[config.mk]
export PLATFORM = asap7
export DESIGN_NAME = ms_path_packer
export DESIGN_NICKNAME = d
export VERILOG_FILES = /design/src/rtl/ms_path_packer.sv
export SDC_FILE = /design/constraint.sdc
export NUM_CORES = 1
export LEC_CHECK = 0
export BUFFER_PORTS_ARGS = -buffer_cell BUFx2_ASAP7_75t_R
export CAP_MARGIN = 20
export CORE_ASPECT_RATIO = 1.5
export CORE_UTILIZATION = 43
export CORNER = BC
export DETAILED_ROUTE_END_ITERATION = 10
export SKIP_LAST_GASP = 1
export SLEW_MARGIN = 25
export SYNTH_ARGS = -nofsm -noshare
export SYNTH_HDL_FRONTEND = slang
export SYNTH_SLANG_ARGS = --single-unit
[constraint.sdc]
# times in ps, capacitances in fF
create_clock -name clk -period 310 [get_ports clk]
set_clock_uncertainty 10 [all_clocks]
set_input_delay 31 -clock clk [delete_from_list [all_inputs] [get_ports clk]]
set_output_delay 31 -clock clk [all_outputs]
set_load 0.5 [all_outputs]
[src/rtl/ms_path_packer.sv]
// ms_path_packer: turns the solver's coordinate stream into 2-bit moves packed 4 per byte behind a FWFT byte FIFO.
// Inputs: clk, rst, in_valid/in_x/in_y/in_no_path (solver stream, never stalled), out_ready (consumer).
// Outputs: out_valid/out_byte/out_last (FIFO head), done pulse with held path_len/no_path/err summary.
module ms_path_packer #(
  parameter int DEPTH = 16
) (
  input  logic       clk,
  input  logic       rst,
  input  logic       in_valid,
  input  logic [3:0] in_x,
  input  logic [3:0] in_y,
  input  logic       in_no_path,
  output logic       out_valid,
  input  logic       out_ready,
  output logic [7:0] out_byte,
  output logic       out_last,
  output logic       done,
  output logic [7:0] path_len,
  output logic       no_path,
  output logic       err
);
  localparam int AW = $clog2(DEPTH);
  typedef enum logic [1:0] {IDLE, PATH, FLUSH, NOPATH} state_t;
  state_t state_q;
  logic v_q, np_q, full_q, perr_q, done_q, no_path_q, err_q;
  logic [3:0] x_q, y_q, px_q, py_q;
  logic [7:0] stg_q, len_q, path_len_q;
  logic [1:0] slot_q;
  logic [AW:0] wr_q, rd_q;
  logic [7:0] mem [DEPTH];
  logic [DEPTH-1:0] lmem;
  logic right, left, up, down, adj, move, flush, start, push, empty, fifo_full, pop, wr_en, drop;
  logic [1:0] mv, s, slot_d;
  logic [7:0] stg_d;
  // 5-bit compares so a step off the 0/15 edge is never mistaken for adjacency
  assign right = {1'b0, x_q} == {1'b0, px_q} + 5'd1 && y_q == py_q;
  assign left = {1'b0, x_q} + 5'd1 == {1'b0, px_q} && y_q == py_q;
  assign up = {1'b0, y_q} + 5'd1 == {1'b0, py_q} && x_q == px_q;
  assign down = {1'b0, y_q} == {1'b0, py_q} + 5'd1 && x_q == px_q;
  assign adj = right | left | up | down;
  assign mv = down ? 2'd3 : up ? 2'd2 : left ? 2'd1 : 2'd0;
  assign move = state_q == PATH && v_q;
  assign flush = state_q == FLUSH;
  assign start = v_q && (state_q == IDLE || state_q == FLUSH);
  // a completed byte waits in staging (full_q) so the final one can be marked last at flush
  assign s = full_q ? 2'd0 : slot_q;
  assign slot_d = s + 2'd1;
  assign stg_d = (full_q ? 8'h00 : stg_q) | (8'(mv) << {s, 1'b0});
  assign push = (move && full_q) || (flush && (full_q || slot_q != 2'd0));
  assign empty = wr_q == rd_q;
  assign fifo_full = wr_q[AW] != rd_q[AW] && wr_q[AW-1:0] == rd_q[AW-1:0];
  assign pop = out_valid && out_ready;
  assign wr_en = push && (!fifo_full || pop);
  assign drop = push && !wr_en;
  assign out_valid = !empty;
  assign out_byte = empty ? 8'h00 : mem[rd_q[AW-1:0]];
  assign out_last = !empty && lmem[rd_q[AW-1:0]];
  assign done = done_q;
  assign path_len = path_len_q;
  assign no_path = no_path_q;
  assign err = err_q;
  always_ff @(posedge clk) begin
    if (wr_en) begin
      mem[wr_q[AW-1:0]] <= stg_q;
      lmem[wr_q[AW-1:0]] <= flush;
    end
  end
  always_ff @(posedge clk) begin
    if (rst) begin
      state_q <= IDLE;
      {v_q, np_q, x_q, y_q, px_q, py_q} <= '0;
      {stg_q, slot_q, full_q, perr_q, len_q} <= '0;
      {wr_q, rd_q} <= '0;
      {done_q, path_len_q, no_path_q, err_q} <= '0;
    end else begin
      v_q <= in_valid;
      np_q <= in_no_path;
      x_q <= in_x;
      y_q <= in_y;
      done_q <= 1'b0;
      if (wr_en) wr_q <= wr_q + (AW+1)'(1);
      if (pop) rd_q <= rd_q + (AW+1)'(1);
      if (flush) begin
        done_q <= 1'b1;
        path_len_q <= len_q;
        no_path_q <= 1'b0;
        err_q <= perr_q | drop;
      end
      if (state_q == NOPATH) begin
        done_q <= 1'b1;
        path_len_q <= 8'd0;
        no_path_q <= 1'b1;
        err_q <= 1'b0;
      end
      if (start) begin
        {px_q, py_q} <= {x_q, y_q};
        {stg_q, slot_q, full_q, perr_q, len_q} <= '0;
        state_q <= np_q ? NOPATH : PATH;
      end else if (move) begin
        {px_q, py_q} <= {x_q, y_q};
        stg_q <= stg_d;
        slot_q <= slot_d;
        full_q <= s == 2'd3;
        len_q <= len_q + 8'(~&len_q);
        perr_q <= perr_q | ~adj | (&len_q) | drop;
      end else begin
        state_q <= state_q == PATH ? FLUSH : IDLE;
      end
    end
  end
endmodule

# Word-level counts from Yosys, hierarchy flattened

Memory sizes are Yosys's and may differ from the RTL's. A register that Yosys moved wholly into a read port is not among the register bits.
Cells that the tools add are included.

Bits in read-only memories: 0
Bits in latches: 0
Logic and storage cells: 111
Output and inout bits: 21
Register bits: 77
Bits of input ports: 13
Memories kept: 1
RAM bits: 128

$mul: 0
$add $sub $neg: 8
Multiplexer cells: 27
Divide/modulo/power cells: 0
Reductions and logical operators: 29
Bitwise operators: 9
Shift operators: 1
$lt $le $gt $ge: 3
Eq/ne operators: 14

Memories:

| name | depth | width | read ports | clocked after Yosys merged registers in | write ports | RTL line | text |
|---|---|---|---|---|---|---|---|
| mem  | 16    | 8     | 1          | 1                                       | 1           | 30       | `logic [7:0] mem [DEPTH];` |

Operator list:

| kind                  | number |
|---|---|
| $mux W4               | 6 |
| $add A4 B1 Y5 const B | 4 |
| $bwmux W16            | 1 |
| $mux W8               | 2 |
| $logic_and A1 B1 Y1   | 14 |
| $mux W2               | 7 |
| $eq A4 B4 Y1          | 3 |
| $add A5 B1 Y5 const B | 2 |
| $eq A4 B5 Y1          | 2 |
| $eq A5 B4 Y1          | 2 |
| $lt A4 B5 Y1 const B  | 2 |
| $mux W1               | 9 |
| $add A8 B1 Y8         | 1 |
| $or A8 B8 Y8          | 1 |
| $reduce_and A8 Y1     | 1 |
| $shl A2 B3 Y8         | 1 |
| $or A1 B1 Y1          | 7 |
| $eq A2 B2 Y1 const B  | 3 |
| $reduce_bool A2 Y1    | 3 |
| $eq A5 B5 Y1          | 1 |
| $bmux W1 S4           | 1 |
| $demux W1 S4          | 1 |
| $ge A4 B1 Y1 const B  | 1 |
| $logic_not A1 Y1      | 4 |
| other kinds (8)       | 12 |

# Depth between registers and ports, before layout

Gate-level depths: netlist (run 1).

Depth in word-level cells: 10
Mapped depth: 9
Gate-level depth less buffers: 6

# Worst setup path before layout (run 1)

No wires, ideal clock.

Path type: flip-flop to flip-flop
Start: register state_q[1]
End: register lmem[6]
Required time: 292.9 ps
Path slack: 71.4 ps
Clock period less this slack: 238.6 ps
Stages on the path, launching flop included: 9
Setup time: 7.1 ps
Arrival time: 221.4 ps
Path buffers: 2
Cells stage by stage: DFFHQNx1 INVx2 OR4x2 AOI22x1 BUFx6f AND4x2 BUFx6f NOR2x1 AO21x2

Longest elaborated chain between the ends: 5
Elaborated cells between the ends (all ways): 8
Classes of those cells: eq/ne (2); mux (1); reduce/logical (5)

RTL lines:

| element                         | RTL line | text |
|---|---|---|
| from (decl)                     | 24       | `state_t state_q;` |
| from (signal assigned)          | 98       | `state_q <= np_q ? NOPATH : PATH;` |
| from (signal assigned)          | 107      | `state_q <= state_q == PATH ? FLUSH : IDLE;` |
| $eq A2 B1 Y1                    | 42       | `assign move = state_q == PATH && v_q;` |
| $logic_and A1 B1 Y1             | 42       |  |
| $logic_and A1 B1 Y1             | 49       | `assign push = (move && full_q) \|\| (flush && (full_q \|\| slot_q != 2'd0));` |
| $logic_or A1 B1 Y1              | 49       |  |
| $logic_and A1 B1 Y1             | 53       | `assign wr_en = push && (!fifo_full \|\| pop);` |
| to (signal, indexed assignment) | 65       | `lmem[wr_q[AW-1:0]] <= flush;` |
| to (decl)                       | 31       | `logic [DEPTH-1:0] lmem;` |

Several ways; a longest one is shown, not always the timed one.
A chain may end at the register's enable or synchronous reset.

==> results of run 1 <==
==> how the worst max path moves through the flow <==
stage | start | endpoint | slack, ps
floorplan | state_q[1]$_SDFFE_PP0P_ | lmem[6]$_DFFE_PP_ | 71
global placement | state_q[0]$_SDFFE_PP0P_ | mem[13][6]$_DFFE_PP_ | 31
detailed placement | state_q[0]$_SDFFE_PP0P_ | mem[13][6]$_DFFE_PP_ | 27
CTS | register | out_byte[4] | 3
global route | register | out_byte[7] | 1
finish | register | out_byte[7] | 7
==> cell usage in the layout (no fill, tap or decap), types with 14 or more instances in the layout <==
master    instances
BUFx3            27
NAND2x1         161
AND3x1           42
AND2x2           92
BUFx2            66
XNOR2x2          14
INVx1           114
OA21x2           92
OA211x2          84
AO21x1           37
DFFHQNx1        208
OR3x1            52
NOR2x1           35
AOI21x1          64
==> where the power goes <==
| group | internal (uW) | switching, uW |
|---|---|---|
| Combinational | 56.3 | 42.8 |
| Clock | 386 | 368 |
| Sequential | 1030 | 15.2 |
| Total | 1470 | 426 |
==> critical path, cell delays in order (launching register included) <==
cell      delay (ps)
DFFHQNx2          42
BUFx6f            18
BUFx3             30
NAND2x1            8
OA211x2           28
OR3x1             23
AND3x1            14
OA21x2            16
BUFx2             13
==> stage by stage <==
stage	area [um^2]	util	hold WS, ps
after floorplan	148	-	23.2
after global placement	151	0.446	24.9
after detailed placement	151	0.446	25.4
after CTS	158	0.468	1.32
after global routing	159	0.469	1.38
final	159	0.469	3.07
==> sequential cells by signal (all words and copies together), names as in the netlist, 2 cells and up, named ones only <==
register and flops:
wr_q 5, px_q 4, lmem 16, path_len 8
mem 128, slot_q 2, x_q 4, rd_q 5
py_q 4, state_q 2, stg_q 8, y_q 4
len_q 8
==> layout make-up <==
class | count | area (um^2)
Sequential cell | 209 | 61.0
Timing Repair Buffer | 99 | 8.15
Inverter | 117 | 5.16
Clock inverter | 3 | 0.496
Multi-Input combinational cell | 749 | 74.9
Tap cell | 166 | 4.84
Clock buffer | 17 | 4.27
Fill cell | 1770 | 180
==> routing by layer <==
layer  GRT usage  part of all wire
M7             0                 0
M6             0                 0
M5        0.0107            0.0099
M4        0.0124             0.041
M3         0.191              0.54
M2         0.187              0.41
==> logic make-up (layout without fill, tap and decap cells) <==
family / after synthesis / after routing / synth area share
compound gates: 302 / 302 / 0.223
buf+inv: 213 / 236 / 0.0853
xor+xnor: 23 / 23 / 0.0249
simple gates: 424 / 424 / 0.256
flops: 209 / 209 / 0.410
==> timing repair <==
action                                 4_1_cts  5_1_grt
cloned                                       0        1
hold buffers                                32        0
gates resized for setup                      1        4
pin swaps                                    0        1
setup buffers                                2        1
endpoints found under the hold margin       26        0
setup endpoints to repair                    8        4
==> results.ini, run 1 <==
[worst_setup_path]
r2r_start=v_q$_SDFF_PP0_
critical_path_class=register to output port
cp-start-kind=register
worst-r2r-cell-count=5
required_ps=269
critPathMaxFanout=18
endpoint_kind=output port
worstPathArrival_ps=262
reg2reg_to=mem[13][6]$_DFFE_PP_
r2r_slack_ps=27

[layout]
area_delta_synth_final_pct=6.91
n_antenna_cell=0
final_layout_size_suffix_gt1_frac=0.356
finalNonFillerCells=1360
final_nets=1201

[outcome]
status=finished, final reports clean

[placed_design]
gp_congestion=0.558
place_ws_ps=27.1
numPlacedInstances=1304
place_hpwl_um=2080
port_buffers=33

[clock_tree]
path_clk_slew_ps=15
cts_tree=done
cts_buffer_depth=3
numCtsBuffers=12
cts-root-buf=BUFx8
cts.htree.levels=1
cts.sinks=209
insertion_delay_ps=63

[hold_path]
hold_start=rst
holdPathStages=3
min_to=state_q[1]$_SDFFE_PP0P_
min_path_type=primary input to register

[synth]
synth_fp_nets=1184
yosysSeqAreaShare=0.410
ys.flop_type=DFFHQNx1
avgSynthCellArea_um2=0.127
syn-instance-count=1171
synthArstFlopShare=0
synth_largest_area_cell=DFFHQNx1
synth.most_common_cell=DFFHQNx1
synth_area_leaders=DFFHQNx1 (41%), NAND2x1 (9.5%), OA211x2 (6.6%), OA21x2 (6.3%), AND2x2 (5.4%)
ys_warn_count=1
synth_common_cells=DFFHQNx1 (209), NAND2x1 (161), INVx1 (116)
synth.top_cell.area_share=0.410
syn_area_um2=148
ys_ff_latch=209
ys_types=35

[die]
dieArea_um2=425
core.rowCount=83
die_h_um=24.8
pin_count=34
coreArea_um2=339
chipWidth_um=17.2
start_util=0.438

[sta]
setup_viol_count_final=0
min_period_ps=303
drv_slew=0
fin_ws_ps=7.34
hold_violations=0
setup_tns_ps=0
slew_headroom=0.548
fin_crit_sh=0.976
rsz0062_at_grt=false
tightest_slew_ps=145
max_freq_mhz=3300

[global_routing]
grt_max_degree=49
overflow=0
grt_pass1_vias=8756
grt_pass1_wl_um=4630
grt_use_total=0.0836

[drt]
m3_length_um=1640
drtPass1Iterations=4
m4_length_um=124
vias=9689
viasPerCell=7.12
totalWireLength_um=3030
drc_errors=0
avgRoutedWirePerCell_um=2.22
first_iter_violations=242
antenna_left=0
drt-m2-wl_um=1230

[pwr]
peakVddDrop_v=0.00638
total_power_uw=1900
powerDensity_mw_per_mm2=12000
leakagePower_uw=0.118

[run]
drv_cap=0

Power figures use the tool's default switching activity.
==> run 2: changes to the inputs <==
--- a/config.mk
+++ b/config.mk
@@ -11,6 +11,7 @@
 export CORE_UTILIZATION = 43
 export CORNER = BC
 export DETAILED_ROUTE_END_ITERATION = 10
+export SETUP_SLACK_MARGIN = 30.0
 export SKIP_LAST_GASP = 1
 export SLEW_MARGIN = 25
 export SYNTH_ARGS = -nofsm -noshare
==> results.ini, run 2 (same netlist as run 1, synthesis figures left out) <==
[outcome]
status=finished, final reports clean

[worst_setup_path]
cp-start-kind=register
required_ps=269
cp_slowest_stage_delay_ps=45
critical_path_class=register to output port
endpoint_kind=output port
cp_slowest_cell=DFFHQNx2
critPathMaxFanout=17
cpMostUsedCell=BUFx12f
worstPathArrival_ps=252
path_cells=BUFx12f, BUFx12f, NAND2x1, OA211x2, OR3x1, AND3x1, OA21x2, BUFx2

[drt]
m3_length_um=1650
m4_length_um=133
drtPass1Iterations=4
totalWireLength_um=3040
avgRoutedWirePerCell_um=2.21
antenna_left=0
first_iter_violations=197
drc_errors=0
vias=9736
drt-m2-wl_um=1230
viasPerCell=7.09

[clock_tree]
insertion_delay_ps=62
cts-root-buf=BUFx8
cts.sinks=209
cts.htree.levels=1
numCtsBuffers=12
path_clk_slew_ps=15
cts_tree=done
cts_buffer_depth=3

[layout]
area_delta_synth_final_pct=8.63
mostFrequentLayoutCells=DFFHQNx1 (207), NAND2x1 (161), INVx1 (113)
largest_reg_flops=128
n_antenna_cell=0
fin_area_um2=161
final_layout_size_suffix_gt1_frac=0.367
layout_commonest_cell=DFFHQNx1
final_nets=1214

[pwr]
pwr-share-seq=0.550
total_power_uw=1900
swShare=0.224
peakVddDrop_v=0.00638
powerDensity_mw_per_mm2=11800
internal_power_uw=1470
p_sw_uw=426
leakagePower_uw=0.123
combPwrFrac=0.052
pwr-share-clk=0.397

[die]
start_util=0.438
core.rowCount=83
die_h_um=24.8
pin_count=34
dieArea_um2=425
coreArea_um2=339
chipWidth_um=17.2

[run]
drv_cap=0

[sta]
setup_tns_ps=0
setup_viol_count_final=0
slew_headroom=0.551
tightest_slew_ps=144
hold_violations=0
fin_hold_ws_ps=3.34
rsz0062_at_grt=true
fin_crit_sh=0.946
drv_slew=0
max_freq_mhz=3410
min_period_ps=293

[placed_design]
place_hpwl_um=2080
gp_congestion=0.558
dpl_cell_area_um2=151
port_buffers=33

[global_routing]
grt_pass1_wl_um=4650
overflow=0
grt_max_degree=49
grt_use_total=0.0839
grt_pass1_vias=8785

[hold_path]
min_path_type=primary input to register

-- run 2: power by group through the flow --
| stage | logic (uW) | registers, uW | clock network, uW |
|---|---|---|---|
| CTS | 99.6 | 1050 | 764 |
| floorplan | 83.5 | 1080 | 0 |
| finish | 99.6 | 1050 | 754 |
| global placement | 90.0 | 1080 | 0 |
| global route | 104 | 1040 | 787 |
| detailed placement | 90.5 | 1080 | 0 |
-- run 2: worst max-delay path: cells and delay by family (launching register included) --
kind / cells / cell delay [ps]
AND/OR/NAND/NOR: 3 / 46
AO/OA/AOI/OAI: 2 / 43
buffers and inverters: 3 / 48
flip-flops: 1 / 45
-- run 2: final cells by class --
cell class	count	area, um^2
multi-input combinational	749	75.1
timing repair buffer	112	10.4
clock inverter	3	0.496
tap	166	4.84
sequential	209	61.0
fill	1777	178
clock buffer	17	4.27
inverter	117	5.21
-- run 2: worst paths after layout --
kind	startpoint	to	slack (ps)	cells after the start
min	rst	state_q[1]$_SDFFE_PP0P_	3	3
min reg2reg	lmem[3]$_DFFE_PP_	lmem[3]$_DFFE_PP_	26	1
max reg2reg	rd_q[0]$_SDFFE_PP0P_	mem[9][7]$_DFFE_PP_	44	9
max	register	out_byte[2]	17	8
-- run 2: per-layer routing --
metal,vias to the layer above,share of wire,track usage
M3,273,0.54,0.192
M1,3945,-,-
M2,5494,0.40,0.186
M4,24,0.044,0.0124
M7,-,0,0
M6,0,0,0
M5,0,0.0099,0.0107
-- run 2: stage by stage --
step	util	std cells	setup slack, ps
finish	0.476	1373	16.7
global placement	0.446	1304	30.5
global route	0.476	1373	9.29
floorplan	-	1171	71.4
CTS	0.473	1365	14.2
detailed placement	0.446	1304	27.1
-- run 2: repair_timing --
| action | 4_1_cts | 5_1_grt |
|---|---|---|
| setup buffers | 8 | 7 |
| resized for setup | 29 | 12 |
| endpoints found under the setup margin | 10 | 39 |
| pin swaps | 0 | 4 |
| hold buffers | 32 | 0 |
| endpoints found under the hold margin | 26 | 0 |
| gates cloned | 1 | 1 |
